<file path="src/rtl/bumpy_pkg.sv">
// bumpy_pkg: game-flow states, tile-type codes shared with the movement FSM, and a width helper
package bumpy_pkg;
  typedef enum logic [3:0] {
    S_TITLE, S_LOAD, S_READY, S_PLAY, S_DYING, S_LEVEL_DONE, S_GAME_OVER, S_WIN
  } game_state_t;
  localparam logic [2:0] FREE = 3'd0, REGU = 3'd1, GATE = 3'd2, DEATH = 3'd3, WALL = 3'd4;
  function automatic int max3(input int a, input int b, input int c);
    return (a > b) ? ((a > c) ? a : c) : ((b > c) ? b : c);
  endfunction
endpackage

</file>
<file path="src/rtl/bumpy_frame_timer.sv">
// bumpy_frame_timer: counts frame ticks since the last clear; done when the count equals len
module bumpy_frame_timer #(
  parameter int W = 6
) (
  input  logic         clk,
  input  logic         reset,
  input  logic         clr,
  input  logic         tick,
  input  logic         hold,
  input  logic [W-1:0] len,
  output logic         done
);
  logic [W-1:0] cnt;
  always_ff @(posedge clk)
    cnt <= (reset || clr) ? '0 : (tick && !hold && !done) ? cnt + 1'b1 : cnt;
  assign done = cnt == len;
endmodule

</file>
<file path="src/rtl/bumpy_game_ctrl.sv">
// bumpy_game_ctrl: game-flow sequencer (title/load/ready/play/dying/level-done/game-over/win); BUMPY_PAUSE_EN adds pause
module bumpy_game_ctrl
  import bumpy_pkg::*;
#(
  parameter int NUM_LEVELS   = 4,
  parameter int LEVEL_W      = 2,
  parameter int START_LIVES  = 3,
  parameter int LIVES_W      = 3,
  parameter int READY_FRAMES = 30,
  parameter int DEATH_FRAMES = 60,
  parameter int DONE_FRAMES  = 45
) (
  input  logic               clk,
  input  logic               reset,
  input  logic               startOfFrame,
  input  logic               any_key,
  input  logic               pause_key,
  input  logic               die,
  input  logic               gate_reached,
  input  logic               load_done,
  output logic [3:0]         game_state,
  output logic               bumpy_resetN,
  output logic               level_load,
  output logic [LEVEL_W-1:0] level,
  output logic [LIVES_W-1:0] lives,
  output logic               freeze,
  output logic               game_over,
  output logic               win
);
  localparam int TW = $clog2(max3(READY_FRAMES, DEATH_FRAMES, DONE_FRAMES) + 1);
  game_state_t state, state_n;
  logic any_key_d, key_rise, tdone, paused, paused_n, last_level;
  logic bumpy_resetN_n, level_load_n, freeze_n, game_over_n, win_n;
  logic [TW-1:0] len;
  logic [LEVEL_W-1:0] level_n;
  logic [LIVES_W-1:0] lives_n;
  assign key_rise = any_key && !any_key_d;
  assign last_level = level == LEVEL_W'(NUM_LEVELS - 1);
  assign game_state = state;
  assign len = (state == S_READY) ? TW'(READY_FRAMES) :
               (state == S_DYING) ? TW'(DEATH_FRAMES) : TW'(DONE_FRAMES);
`ifdef BUMPY_PAUSE_EN
  logic pause_d;
  assign paused_n = (state_n != S_PLAY) ? 1'b0 :
                    paused ^ (state == S_PLAY && pause_key && !pause_d);
  always_ff @(posedge clk) begin
    pause_d <= reset ? 1'b0 : pause_key;
    paused  <= reset ? 1'b0 : paused_n;
  end
`else
  logic unused_pause;
  assign unused_pause = pause_key;
  assign paused = 1'b0;
  assign paused_n = 1'b0;
`endif
  bumpy_frame_timer #(.W(TW)) u_timer (
    .clk  (clk),
    .reset(reset),
    .clr  (state_n != state),
    .tick (startOfFrame),
    .hold (paused),
    .len  (len),
    .done (tdone)
  );
  always_ff @(posedge clk) begin
    if (reset) begin
      state        <= S_TITLE;
      any_key_d    <= 1'b0;
      level        <= '0;
      lives        <= LIVES_W'(START_LIVES);
      bumpy_resetN <= 1'b0;
      level_load   <= 1'b0;
      freeze       <= 1'b1;
      game_over    <= 1'b0;
      win          <= 1'b0;
    end else begin
      state        <= state_n;
      any_key_d    <= any_key;
      level        <= level_n;
      lives        <= lives_n;
      bumpy_resetN <= bumpy_resetN_n;
      level_load   <= level_load_n;
      freeze       <= freeze_n;
      game_over    <= game_over_n;
      win          <= win_n;
    end
  end
  // level_load is high exactly in the first S_LOAD cycle, so it also masks an early load_done
  always_comb begin
    state_n = state;
    level_n = level;
    lives_n = lives;
    case (state)
      S_TITLE:      state_n = key_rise ? S_LOAD : S_TITLE;
      S_LOAD:       state_n = (!level_load && load_done) ? S_READY : S_LOAD;
      S_READY:      state_n = tdone ? S_PLAY : S_READY;
      S_PLAY:       state_n = paused ? S_PLAY : die ? S_DYING : gate_reached ? S_LEVEL_DONE : S_PLAY;
      S_DYING: if (tdone) begin
        state_n = (lives <= LIVES_W'(1)) ? S_GAME_OVER : S_READY;
        lives_n = (lives == '0) ? '0 : lives - 1'b1;
      end
      S_LEVEL_DONE: if (tdone) begin
        state_n = last_level ? S_WIN : S_LOAD;
        level_n = last_level ? level : level + 1'b1;
      end
      S_GAME_OVER, S_WIN: if (key_rise) begin
        state_n = S_TITLE;
        level_n = '0;
        lives_n = LIVES_W'(START_LIVES);
      end
      default: state_n = S_TITLE;
    endcase
  end
  always_comb begin
    bumpy_resetN_n = state_n == S_PLAY || state_n == S_DYING;
    level_load_n   = state_n == S_LOAD && state != S_LOAD;
    freeze_n       = !(state_n == S_PLAY && !paused_n);
    game_over_n    = state_n == S_GAME_OVER;
    win_n          = state_n == S_WIN;
  end
endmodule

</file>
<file path="config.mk">
export PLATFORM = asap7
export DESIGN_NAME = bumpy_game_ctrl
export DESIGN_NICKNAME = d
export VERILOG_FILES = /design/src/rtl/bumpy_pkg.sv /design/src/rtl/bumpy_frame_timer.sv /design/src/rtl/bumpy_game_ctrl.sv
export SDC_FILE = /design/constraint.sdc
export NUM_CORES = 1
export LEC_CHECK = 0
export ABC_AREA = 0
export BUFFER_PORTS_ARGS = -buffer_cell BUFx2_ASAP7_75t_R
export CAP_MARGIN = 20
export CORE_ASPECT_RATIO = 1.2
export CORE_MARGIN = 1.2
export CORE_UTILIZATION = 35
export CORNER = WC
export DETAILED_ROUTE_END_ITERATION = 8
export PLACE_DENSITY_LB_ADDON = 0.08
export SLEW_MARGIN = 40
export SYNTH_ARGS = -nofsm -noshare
export SYNTH_HDL_FRONTEND = slang
export SYNTH_SLANG_ARGS = --single-unit
</file>
<file path="constraint.sdc">
# times in ps, capacitances in fF
create_clock -name clk -period 820 [get_ports clk]
set_input_delay 205 -clock clk [delete_from_list [all_inputs] [get_ports clk]]
set_output_delay 205 -clock clk [all_outputs]
set_load 2 [all_outputs]
</file>
# Word-level counts from Yosys, hierarchy flattened
# Cells that the tools add are included.
classes:
  n_addsub: 3
  order_cmp: 1
  n_eq_ne: 20
  mux: 21
  n_reduce_logical: 17
op_table:
  columns: ["operator", "n"]
  rows:
  - ["4-bit by 3-bit equality test with 1-bit output (second input constant)", 7]
  - ["4-bit one-hot mux with 7 select lines", 1]
  - ["3-bit two-way mux", 7]
  - ["4-bit by 2-bit equality test with 1-bit output (second input constant)", 3]
  - ["4-bit two-way mux", 3]
  - ["4-bit by 1-bit equality test with 1-bit output (second input constant)", 2]
  - ["2-bit two-way mux", 4]
  - ["2-bit inequality test (second input constant)", 4]
  - ["6-bit by 1-bit adder with 6-bit output (second input constant)", 1]
  - ["6-bit equality test", 1]
  - ["6-bit two-way mux", 1]
  - ["3-bit one-hot mux with 2 select lines", 1]
  - ["5-bit two-way mux", 1]
  - ["1-bit logical AND", 4]
  - ["1-bit logical NOT", 4]
  - ["4-bit logical NOT", 1]
  - ["4-bit by 1-bit inequality test with 1-bit output (second input constant)", 1]
  - ["4-bit inequality test", 1]
  - ["2-bit one-hot mux with 2 select lines", 1]
  - ["4-bit AND reduction", 1]
  - ["2-bit nonzero test", 2]
  - ["3-bit by 1-bit less-or-equal comparator with 1-bit output (second input constant)", 1]
  - ["3-bit logical NOT", 1]
  - ["3-bit AND reduction", 1]
  - ["other kinds (6)", 8]
totals:
  register_bits: 21
  input_bits: 8
  output_inout_bits: 14
  word_cells: 72

# Logic depth before layout (Yosys ltp)
# Gate-level depths: netlist (run 1).
logic_depth:
  word_depth: 8
  depth_mapped: 9
  depth_no_buf: 6

# Cells and area by module
# From an unflattened synthesis (run 1), not the netlist that was laid out.
hier_totals:
  cells_unflattened: 149
  hier_area_um2: 18.385
modules_own_cells:
  columns: ["module", "instances", "cells_per_inst", "area_each_um2", "seq_area_each_um2"]
  rows:
  - ["bumpy_game_ctrl", 1, 104, 12.422, 4.082]
  - ["bumpy_frame_timer", 1, 45, 5.963, 1.750]

# Worst setup path after synthesis (run 1)
# No wires, ideal clock.
synth_timing:
  path_kind: "in2reg"
  startpoint: "input die"
  endpoint: "register bumpy_resetN"
  setup_ps: 8.5
  arrival_time_ps: 484.9
  required_ps: 811.5
  path_slack_ps: 326.7
  cell_stages: 7
  n_path_buf: 1
  cell_sequence: "OR2x2 > OR4x1 > AND4x1 > OA31x2 > AND2x2 > AO32x1 > BUFx2"
synth_between:
  elab_chain_len: 4
  elab_cells_between_ends: 5
  classes_between: "2 x eq/ne; 2 x mux; 1 x reduce/logical"
synth_lines:
  columns: ["item", "line_no", "source"]
  rows:
  - ["start, declared", "bumpy_game_ctrl.sv:18", "input logic die,"]
  - ["3-bit two-way mux (*)", "bumpy_game_ctrl.sv:97", "S_PLAY: state_n = paused ? S_PLAY : die ? S_DYING : gate_reached ? S_LEVEL_DONE : S_PLAY;"]
  - ["4-bit one-hot mux with 7 select lines (*)", "bumpy_game_ctrl.sv:93", "case (state)"]
  - ["4-bit by 2-bit equality test with 1-bit output / 4-bit by 3-bit equality test with 1-bit output (equally long branches)", "bumpy_game_ctrl.sv:115", "bumpy_resetN_n = state_n == S_PLAY || state_n == S_DYING;"]
  - ["1-bit logical OR (*)", "bumpy_game_ctrl.sv:115", null]
  - ["end signal, assigned", "bumpy_game_ctrl.sv:81", "bumpy_resetN <= bumpy_resetN_n;"]
  - ["end, declared", "bumpy_game_ctrl.sv:22", "output logic bumpy_resetN,"]
# Mark *: on every way between the ends. The rest lies on a longest branch, timed or not.
# A chain may end at the register's enable or synchronous reset.

# Worst setup path after layout (run 1)
layout_timing:
  startpoint: "register state[0] (netlist: game_state[0])"
  endpoint: "register u_timer.cnt[3]"
layout_between:
  elab_chain_len: 8
  elab_cells_between_ends: 21
  classes_between: "9 x eq/ne; 7 x mux; 5 x reduce/logical"
layout_lines:
  columns: ["item", "line_no", "source"]
  rows:
  - ["start, declared", "bumpy_game_ctrl.sv:31", "game_state_t state, state_n;"]
  - ["start signal, assigned", "bumpy_game_ctrl.sv:77", "state <= state_n;"]
  - ["4-bit by 3-bit equality test with 1-bit output", "bumpy_game_ctrl.sv:41, bumpy_game_ctrl.sv:93", null]
  - ["5-bit two-way mux", "bumpy_game_ctrl.sv:41", "(state == S_DYING) ? TW'(DEATH_FRAMES) : TW'(DONE_FRAMES);"]
  - ["6-bit two-way mux", "bumpy_game_ctrl.sv:40", "assign len = (state == S_READY) ? TW'(READY_FRAMES) :"]
  - ["6-bit equality test", "bumpy_frame_timer.sv:16", "assign done = cnt == len;"]
  - ["4-bit two-way mux (tied with other cells)", "bumpy_game_ctrl.sv:102", "S_LEVEL_DONE: if (tdone) begin"]
  - ["4-bit one-hot mux with 7 select lines", "bumpy_game_ctrl.sv:93", null]
  - ["4-bit inequality test", "bumpy_game_ctrl.sv:59", ".clr (state_n != state),"]
  - ["1-bit logical OR", "bumpy_frame_timer.sv:15", "cnt <= (reset || clr) ? '0 : (tick && !hold && !done) ? cnt + 1'b1 : cnt;"]
  - ["end signal, assigned", "bumpy_frame_timer.sv:15", null]
  - ["end, declared", "bumpy_frame_timer.sv:13", "logic [W-1:0] cnt;"]
# Several ways; a longest one is shown, not always the timed one.

==> flow_metrics.tcl, run 1 <==
set metrics [dict create \
    worst_pin_slew_ps 163.9 \
    clock_latency_ps 71 \
    whs_ps 88.09 \
    synth_commonest_cells "20 x DFFHQNx1, 19 x INVx1, 13 x AND3x1" \
    post_cts.repair.setup_buffers 0 \
    cts-root-buf "BUFx2" \
    via_per_inst 5.917 \
    ys_warn_count 1 \
    start_kind "flip-flop" \
    syn_nets 155 \
    finalSetupViolCount 0 \
    synth_top_cell_area_share_pct 32.15 \
    cts_resized 0 \
    outcome "finished clean" \
    area_growth_pct 13.82 \
    end_kind "flip-flop" \
    r2r_cells 6 \
    p_int_mw 0.03146 \
    drive_gt1_share_pct 33.33 \
    grt_pass1_wl_microns 572 \
    clockPowerShare_pct 24.6 \
    synth-seq-cells 20 \
    track_usage_pct 4.777 \
    layout.nets 171 \
    cts_buffers 3 \
    grt_max_degree 16 \
    coreArea_sq_um 48.99 \
    finalHoldViolCount 0 \
    combPwrFrac_pct 19.2 \
    gr-usage-m3_pct 9.816 \
    use_m2_pct 10.08 \
    synthTopCellsByArea "DFFHQNx1 32%, AND3x1 6.3%, NAND2x1 4.8%" \
    hold_depth 1 \
    place.gp.congestion 0.4772 \
    reg2reg_from "game_state[0]" \
    cts_tree "done" \
    rows 28 \
    clk_pin_slew_ps 59 \
    yosysUniqueCellTypes 34 \
    top_usage_layer "M2" \
    start_util_pct 37.02 \
    cts.sinks 20 \
    synth_flop_cell "DFFHQNx1" \
    dieWidth_microns 8.971 \
    dr.pass1.iters 3 \
    netlist_instances 147 \
    period_share_pct 64.99 \
    hp-class "reg2reg" \
    drc 0 \
    required_ps 871 \
    cp-startpoint "game_state[0]" \
    drt-total-wl_microns 351 \
    antenna_cells 0 \
    io_pins 22 \
    yosys.area.top_type "DFFHQNx1" \
    die_y_microns 10.29 \
    netSwitchingFraction_pct 28.67 \
    endpoint "u_timer.cnt[3]" \
    dp_slack_ps 283.8 \
    fin_total_pwr_mw 0.04445 \
    wl_per_cell_microns 1.610 \
    min_period_ps 532.9 \
    p_leak_nw 248.5 \
    drv_cap 0 \
    clk_path_buf_depth 2 \
    drt_iter0_drc 22 \
    htreeDepth 1 \
    fmax_ghz 1.876 \
    switchingPower_mw 0.01274 \
    crit_type "reg2reg" \
    cellPowerDensity_nw_per_um2 2153 \
    pwr-share-seq_pct 56.2 \
    rrSetupSlack_ps 287 \
    setup_slack_ps 287.1 \
    r2r_end "u_timer.cnt[3]" \
    syn-cell-area_sq_um 18.14 \
    grt_pass1_vias 1260 \
    holdBufCountCts 0 \
    grt.m4_usage_pct 1.630 \
    portBuffers 19 \
    yosysSeqAreaShare_pct 32.15 \
    ir_drop_mv 0.5236 \
    avgSynthCellArea_sq_um 0.1234 \
    final_core_util_pct 42.14 \
    cp_max_fo 12 \
    clock_skew_ps 9.253 \
    grt_overflow 0 \
    rsz0062_at_grt "no" \
    yosysMostFrequentCell "DFFHQNx1" \
    ant_nets 0 \
    relSlewSlack_pct 48.79 \
    slew_viol_final 0 \
    die_area_sq_um 92.27 \
    hpwlAfterDp_microns 273.7 \
    vias 1290 \
    async_flop_share_pct 0 \
    arrival_ps 584 \
    setup_tns_ps 0 \
]
## through the flow
stage,cells,instance area (sq um)
final,218,20.65
after global placement,214,20.34
after detailed placement,214,20.35
after CTS,218,20.65
after floorplan,147,18.14
after global routing,218,20.65
## flip-flops by register name, indices dropped and copies added, names as in the netlist
register / flops
lives: 3
win: 1
u_timer.cnt: 6
game_over: 1
level: 2
level_load: 1
any_key_d: 1
bumpy_resetN: 1
game_state: 3
freeze: 1
## power by group through the flow
stage          registers (mW)  logic (mW)  clock network, mW
2_1_floorplan          0.0252     0.00807                  0
3_3_place_gp           0.0260     0.00849                  0
3_5_place_dp           0.0260     0.00854                  0
4_1_cts                0.0250     0.00857             0.0112
5_1_grt                0.0251     0.00904             0.0117
6_report               0.0250     0.00852             0.0109
## cell usage in the layout, fill, tap and decap left out
| cell | Yosys | layout |
|---|---|---|
| OR2x2 | 5 | 5 |
| AOI22x1 | 1 | 1 |
| AND3x1 | 13 | 13 |
| DFFHQNx1 | 20 | 19 |
| NAND3x1 | 1 | 1 |
| OA211x2 | 3 | 3 |
| AO21x1 | 2 | 2 |
| AOI21x1 | 4 | 4 |
| OAI21x1 | 2 | 2 |
| OA22x2 | 1 | 1 |
| AO221x1 | 1 | 1 |
| INVx4 | 1 | 1 |
| INVx1 | 19 | 19 |
| OR4x2 | 1 | 1 |
| OR3x1 | 9 | 9 |
| NOR3x1 | 1 | 1 |
| NAND2x1 | 10 | 10 |
| OA21x2 | 5 | 5 |
| AND4x1 | 7 | 7 |
| AO32x1 | 2 | 2 |
| BUFx2 | 6 | 23 |
| NOR2x1 | 8 | 8 |
| AOI211x1 | 3 | 3 |
| OR4x1 | 3 | 3 |
| XNOR2x2 | 3 | 3 |
| AND2x2 | 6 | 6 |
| XOR2x1 | 1 | 1 |
| DFFHQNx2 | 0 | 1 |
| TIELOx1 | 1 | 1 |
| OA31x2 | 3 | 3 |
| XOR2x2 | 1 | 1 |
| INVx2 | 1 | 1 |
| OAI22x1 | 1 | 1 |
## how the worst min path moves through the flow
stage	endpoint	slack, ps	start
2_1_floorplan	lives[2]	84	lives[2]
3_3_place_gp	lives[2]	88	lives[2]
3_5_place_dp	lives[2]	90	lives[2]
4_1_cts	lives[2]	89	lives[2]
5_1_grt	lives[2]	95	lives[2]
6_report	lives[2]	88	lives[2]
## cell families after synthesis
group                  share of synthesized area (%)
flip-flops                                     32.15
buffers and inverters                          9.887
XOR/XNOR                                       4.502
AND/OR/NAND/NOR                                32.64
other                                         0.2412
AO/OA/AOI/OAI                                  20.58
## area by class of cell
class | count | area, sq um
tap | 56 | 1.633
timing repair buffer | 19 | 1.385
inverter | 21 | 0.9769
sequential | 20 | 5.847
multi-input combinational | 97 | 10.47
tie | 1 | 0.04374
clock buffer | 4 | 0.2916
fill | 263 | 28.34
## layer usage
metal	wire (microns)	vias to the layer above	share of wire [%]
M2	136	685	39
M3	172	58	49
M4	29	18	8.3
M7	0	-	0
M6	0	0	0
M1	-	529	-
M5	12	0	3.4
## critical path, cell delays in order (launching register included)
cell	delay (ps)
DFFHQNx1	150
INVx1	57
OR3x1	62
AOI22x1	57
OR4x2	60
AND4x1	77
AND3x1	49
(Power assumes the default switching activity.)
==> run 2: changes to the inputs <==
--- a/config.mk
+++ b/config.mk
@@ -5,7 +5,7 @@
 export SDC_FILE = /design/constraint.sdc
 export NUM_CORES = 1
 export LEC_CHECK = 0
-export ABC_AREA = 0
+export ABC_AREA = 1
 export BUFFER_PORTS_ARGS = -buffer_cell BUFx2_ASAP7_75t_R
 export CAP_MARGIN = 20
 export CORE_ASPECT_RATIO = 1.2
==> constraint.sdc (replaced) <==
# times in ps, capacitances in fF
create_clock -name clk -period 480 [get_ports clk]
set_input_delay 120 -clock clk [delete_from_list [all_inputs] [get_ports clk]]
set_output_delay 120 -clock clk [all_outputs]
set_load 2 [all_outputs]
==> run 2 against run 1 <==
- clock-buffer cell count shrank 1
- via count grew 11%
- clock skew shrank 2.9 ps
- register-to-register slack lost 270 ps
- cell count grew 25%
- sequential cell count is the same
- non-clock buffer count grew 17
- final area grew 24%
- global-route usage shrank 0.30 points
- critical path depth grew 7
- combinational power grew to 2.9 times the previous value
- highest routed layer unchanged
==> flow_metrics.tcl, run 2 <==
set metrics [dict create \
    regMostFlops "u_timer.cnt" \
    synthTopCellsByArea "DFFHQNx1 27%, NAND2x1 8.7%, OAI21x1 7.1%" \
    mostFrequentLayoutCells "32 x BUFx2, 27 x INVx1, 20 x NAND2x1, 20 x DFFHQNx1, 17 x NOR2x1" \
    netSwitchingFraction_pct 33.92 \
    synth_compound_area_share_pct 18.20 \
    drt_iter0_drc 21 \
    synth_flop_cell "DFFHQNx1" \
    avgSynthCellArea_sq_um 0.1213 \
    ant_nets 0 \
    p_leak_nw 333.9 \
    post_dp_cell_area_sq_um 24.54 \
    cts-root-buf "BUFx2" \
    min_period_ps 467.6 \
    period_share_pct 97.41 \
    fmax_ghz 2.139 \
    holdBufCountCts 0 \
    yosysMostFrequentCell "INVx1" \
    outcome "finished clean" \
    clock_latency_ps 72 \
    drt-total-wl_microns 371 \
    netlist_instances 175 \
    finalSetupViolCount 0 \
    vias 1427 \
    area_growth_pct 20.88 \
    die_y_microns 10.93 \
    worst_pin_slew_ps 144.0 \
    slew_viol_final 0 \
    pwr-share-seq_pct 48.7 \
    die_area_sq_um 103.9 \
    combPwrFrac_pct 29.2 \
    switchingPower_mw 0.02899 \
    grt_pass1_vias 1415 \
    dieWidth_microns 9.509 \
    relSlewSlack_pct 55.00 \
    start_util_pct 36.13 \
    grt_max_degree 13 \
    yosysUniqueCellTypes 30 \
    whs_ps 67.39 \
    htreeDepth 1 \
    portBuffers 19 \
    synth-seq-cells 20 \
    rows 31 \
    arrival_ps 516 \
    coreArea_sq_um 58.76 \
    track_usage_pct 4.475 \
    synthAdderAreaFrac_pct 0 \
    start_kind "flip-flop" \
    ys_warn_count 1 \
    hp-class "in2reg" \
    final_common_cell "BUFx2" \
    grt_overflow 0 \
    wl_per_cell_microns 1.364 \
    cts_tree "done" \
    layout.nets 219 \
    drc 0 \
    clk_pin_slew_ps 59 \
    hpwlAfterDp_microns 305 \
    io_pins 22 \
    cellPowerDensity_nw_per_um2 3330 \
    via_per_inst 5.246 \
    ir_drop_mv 0.8850 \
    place.gp.congestion 0.5378 \
    dr.pass1.iters 4 \
    cts_buffers 3 \
    antenna_cells 0 \
    clockPowerShare_pct 22.1 \
    syn-cell-area_sq_um 21.23 \
    clock_skew_ps 6.316 \
    clk_path_buf_depth 2 \
    p_int_mw 0.05613 \
    num-fill-cells 322 \
    crit_type "reg2reg" \
    synth_comb_area_leader "simple AND/OR/NAND/NOR gates" \
    cp_max_fo 6 \
    synth_top_cell_area_share_pct 27.47 \
    synth_commonest_cells "28 x INVx1, 21 x NAND2x1, 20 x DFFHQNx1" \
    drive_gt1_share_pct 35.71 \
    hold_depth 2 \
    synth_xor_area_share_pct 3.777 \
    cts.sinks 20 \
    finalHoldViolCount 0 \
    final_core_util_pct 43.67 \
    drv_cap 0 \
    required_ps 529 \
    largest_reg_flops 6 \
    final_area_sq_um 25.66 \
    rsz0062_at_grt "yes" \
    async_flop_share_pct 0 \
    synthSimpleGateAreaFrac_pct 39.56 \
    yosysSeqAreaShare_pct 27.47 \
    end_kind "flip-flop" \
    syn_nets 183 \
    r2r_cells 13 \
    yosys.area.top_type "DFFHQNx1" \
    grt_pass1_wl_microns 605 \
]
run 2: cell types whose count changed after synthesis, moves of 6 or more:
cell	before	now
NOR2x1	8	17
NAND2x1	10	21
NOR3x1	1	7
INVx1	19	28
OAI21x1	2	13
AND3x1	13	3
run 2: logic make-up (layout without fill, tap and decap cells):
family | count (synthesis) | in the layout
simple gates | 77 | 77
buf+inv | 37 | 72
compound gates | 35 | 35
flops | 20 | 20
xor+xnor | 5 | 5
other cells | 1 | 1
run 2: worst max-delay path: stages, from the launching register on:
cell and delay (ps):
DFFHQNx1 91, BUFx6f 39, INVx8 16, NAND3x2 31
INVx3 23, OAI21x1 32, NAND2x2 27, NAND2x2 36
BUFx3 35, OAI21x1 14, OAI21x1 22, NAND2x1 18
BUFx6f 34, NOR3x1 23
run 2: final timing paths:
| check | to | startpoint | slack (ps) |
|---|---|---|---|
| worst min-delay path | lives[2] | reset | 67 |
| worst max register to register | u_timer.cnt[2] | game_state[1] | 12 |
| worst max-delay path | u_timer.cnt[2] | game_state[1] | 12 |
| worst min register to register | lives[2] | lives[2] | 84 |
run 2: what timing repair did:
| action | in CTS | in global routing |
|---|---|---|
| endpoints found under the setup margin | 6 | 8 |
| cloned | 0 | 0 |
| setup buffers | 4 | 5 |
| resized for setup | 0 | 3 |
| pin swaps | 4 | 8 |
run 2: area by class of cell:
| class | instances | area (sq um) | area share (%) |
|---|---|---|---|
| inverters | 32 | 1.604 | 6.250 |
| repair buffers | 36 | 2.960 | 11.53 |
| clock inverters | 1 | 0.07290 | 0.2841 |
| well taps | 62 | 1.808 | 7.045 |
| multi-input cells | 117 | 13.12 | 51.14 |
| tie cells | 1 | 0.04374 | 0.1705 |
| flip-flops and latches | 20 | 5.832 | 22.73 |
| clock buffers | 3 | 0.2187 | 0.8523 |
run 2: layer usage:
| metal | routed length, microns | GRT usage, % |
|---|---|---|
| M2 | 152 | 9.684 |
| M3 | 190 | 9.310 |
| M4 | 18 | 1.313 |
| M5 | 10 | 1.308 |
| M6 | 0 | 0 |
| M7 | 0 | 0 |
run 2: power groups by stage:
stage                     clock [mW]  sequential (mW)  combinational, mW
after CTS                     0.0195           0.0417             0.0247
final                         0.0189           0.0416             0.0250
after floorplan                    0           0.0433             0.0197
after global routing          0.0209           0.0418             0.0263
after detailed placement           0           0.0437             0.0236
after global placement             0           0.0437             0.0233
run 2: stage by stage:
step,instances,setup WS [ps],power (mW),setup TNS (ps)
global placement,259,9.299,0.06702,0
global route,272,-5.007,0.08900,-8.601
CTS,267,1.065,0.08588,0
floorplan,175,26.35,0.06296,0
detailed placement,259,3.031,0.06734,0
finish,272,12.41,0.08546,0
==> run 3: changes to the inputs <==
--- a/config.mk
+++ b/config.mk
@@ -10,7 +10,7 @@
 export CAP_MARGIN = 20
 export CORE_ASPECT_RATIO = 1.2
 export CORE_MARGIN = 1.2
-export CORE_UTILIZATION = 35
+export CORE_UTILIZATION = 50
 export CORNER = WC
 export DETAILED_ROUTE_END_ITERATION = 8
 export PLACE_DENSITY_LB_ADDON = 0.08
==> run 3 against run 2 <==
- total power increased by 2.8%
- register-to-register slack improved by 4 ps
- clock skew is 0.19 ps higher
- hold slack got worse by 1.6 ps
- final area is 2.0% higher
- clock-buffer cell count unchanged
- via count up 1.7%
- clock power hardly changed
- setup slack improved by 4.2 ps
- sequential power is essentially flat
- first-iteration DRC count did not move
- largest cell class unchanged
- largest power group unchanged
==> flow_metrics.tcl, run 3 (same netlist as run 2, synthesis figures left out) <==
set metrics [dict create \
    route.m4.wl_microns 23 \
    rrSetupSlack_ps 17 \
    layout.nets 228 \
    antenna_cells 0 \
    clockPowerShare_pct 21.2 \
    min_period_ps 463.4 \
    grt_pass1_wl_microns 585 \
    slew_viol_final 0 \
    crit_slowest_cell "DFFHQNx1" \
    via_per_inst 5.394 \
    grt_overflow 0 \
    crit_type "reg2reg" \
    fmax_ghz 2.158 \
    ir_drop_mv 1.725 \
    rsz0062_at_grt "yes" \
    finalHoldViolCount 0 \
    pwr-share-seq_pct 47.4 \
    vias 1451 \
    period_share_pct 96.53 \
    dp_slack_ps 8.579 \
    clk_path_buf_depth 2 \
    wl_m2_microns 145 \
    p_int_mw 0.05812 \
    grt_pass1_vias 1412 \
    worst_pin_slew_ps 76.76 \
    clock_latency_ps 72 \
    cts-root-buf "BUFx2" \
    end_kind "flip-flop" \
    top_layer_used "M5" \
    holdBufCountCts 0 \
    final_common_cell "BUFx2" \
    dr.pass1.iters 3 \
    clk_pin_slew_ps 58 \
    mostFrequentLayoutCells "36 x BUFx2, 27 x INVx1, 21 x NAND2x1" \
    combPwrFrac_pct 31.4 \
    relSlewSlack_pct 76.01 \
    arrival_ps 514 \
    dieWidth_microns 8.348 \
    p_leak_nw 352.0 \
    cp_max_fo 6 \
    reg2reg_from "game_state[1]" \
    grt_max_degree 13 \
    die_area_sq_um 79.62 \
    required_ps 531 \
    drt_iter0_drc 21 \
    hp-class "in2reg" \
    hold_path_end "lives[2]" \
    switchingPower_mw 0.02934 \
    coreArea_sq_um 39.73 \
    r2r_cells 12 \
    area_growth_pct 23.29 \
    outcome "finished clean" \
    crit_top_cell "OAI21x1" \
    worstPathCellList "BUFx6f > INVx8 > NAND3x2 > INVx3 > OAI21x1 > NAND2x2 > NAND2x2 > OAI21x1 > NAND2x1 > OAI21x1 > BUFx3 > NOR3x1" \
    htreeDepth 1 \
    post_dp_cell_area_sq_um 24.47 \
    die_y_microns 9.538 \
    routed-wl-m3_microns 176 \
    hpwlAfterDp_microns 287 \
    cts_tree "done" \
    r2r_end "u_timer.cnt[1]" \
    start_util_pct 53.43 \
    rows 25 \
    setup_slack_ps 16.65 \
    netSwitchingFraction_pct 33.41 \
    finalSetupViolCount 0 \
    drv_cap 0 \
    track_usage_pct 5.715 \
    drc 0 \
    clock_skew_ps 6.510 \
    start_kind "flip-flop" \
    cellPowerDensity_nw_per_um2 3355 \
    place.gp.congestion 0.4911 \
    cts_buffers 3 \
    io_pins 22 \
    portBuffers 19 \
    drt-total-wl_microns 356 \
    drive_gt1_share_pct 38.36 \
    cts.sinks 20 \
    regMostFlops "u_timer.cnt" \
    num-fill-cells 243 \
    final_area_sq_um 26.17 \
    hold_depth 2 \
    worstHoldStart "reset" \
    wl_per_cell_microns 1.323 \
    ant_nets 0 \
    slowest_delay_ps 90 \
    largest_reg_flops 6 \
]
run 3: cell count changes in the layout (fill, tap and decap cells not counted):
cell / previous run / this run
BUFx2: 32 / 36
BUFx3: 3 / 7
BUFx6f: 4 / 5
NAND2x1: 20 / 21
NAND2x2: 5 / 4
NOR3x1: 7 / 6
NOR3x2: 1 / 2
run 3: power by group through the flow:
stage,registers [mW],logic (mW),clock network [mW]
2_1_floorplan,0.0433,0.0197,0
3_3_place_gp,0.0436,0.0232,0
3_5_place_dp,0.0437,0.0235,0
4_1_cts,0.0420,0.0235,0.0191
5_1_grt,0.0418,0.0290,0.0200
6_report,0.0416,0.0276,0.0186
run 3: timing repair:
| item | in CTS | in global routing |
|---|---|---|
| gates resized for setup | 0 | 4 |
| cloned | 0 | 0 |
| hold endpoints to repair | 0 | 0 |
| pin swaps | 4 | 10 |
| setup buffers | 2 | 12 |
| setup endpoints to repair | 2 | 9 |
run 3: area by class of cell:
class / count / area (sq um) / share of cell area (%)
Tap cell: 50 / 1.458 / 5.571
Clock inverter: 1 / 0.07290 / 0.2786
Tie cell: 1 / 0.04374 / 0.1671
Timing Repair Buffer: 45 / 3.747 / 14.32
Inverter: 32 / 1.604 / 6.128
Clock buffer: 3 / 0.2187 / 0.8357
Multi-Input combinational cell: 117 / 13.19 / 50.42
Sequential cell: 20 / 5.832 / 22.28
run 3: worst max-delay path by stage:
stage | from | endpoint | slack [ps] | depth (start not counted)
detailed placement | any_key | level_load | 9 | 11
CTS | game_state[0] | u_timer.cnt[3] | 2 | 12
global route | game_state[1] | u_timer.cnt[1] | -5 | 12
global placement | any_key | level_load | 11 | 11
finish | game_state[1] | u_timer.cnt[1] | 17 | 12
floorplan | game_state[1] | u_timer.cnt[0] | 26 | 11
run 3: critical path: cells and delay by family (launching register included):
family	cells	cell delay [ps]
AND/OR/NAND/NOR	5	147
flip-flops	1	90
buffers and inverters	4	113
AO/OA/AOI/OAI	3	87
run 3: routing by layer:
metal | GRT usage [%] | up-vias
M7 | 0 | -
M4 | 1.845 | 12
M1 | - | 632
M5 | 2.053 | 0
M6 | 0 | 0
M2 | 12.15 | 767
M3 | 11.66 | 40
run 3: per-stage QoR:
| step | instances | setup TNS, ps | power [mW] | hold WS (ps) | util (%) |
|---|---|---|---|---|---|
| 2_1_floorplan | 175 | 0 | 0.06296 | 80.48 | - |
| 3_3_place_gp | 251 | 0 | 0.06679 | 83.79 | 61.58 |
| 6_report | 269 | 0 | 0.08781 | 65.83 | 65.87 |
| 4_1_cts | 257 | 0 | 0.08458 | 65.21 | 62.75 |
| 5_1_grt | 269 | -18.76 | 0.09075 | 64.62 | 65.87 |
| 3_5_place_dp | 251 | 0 | 0.06711 | 85.09 | 61.58 |
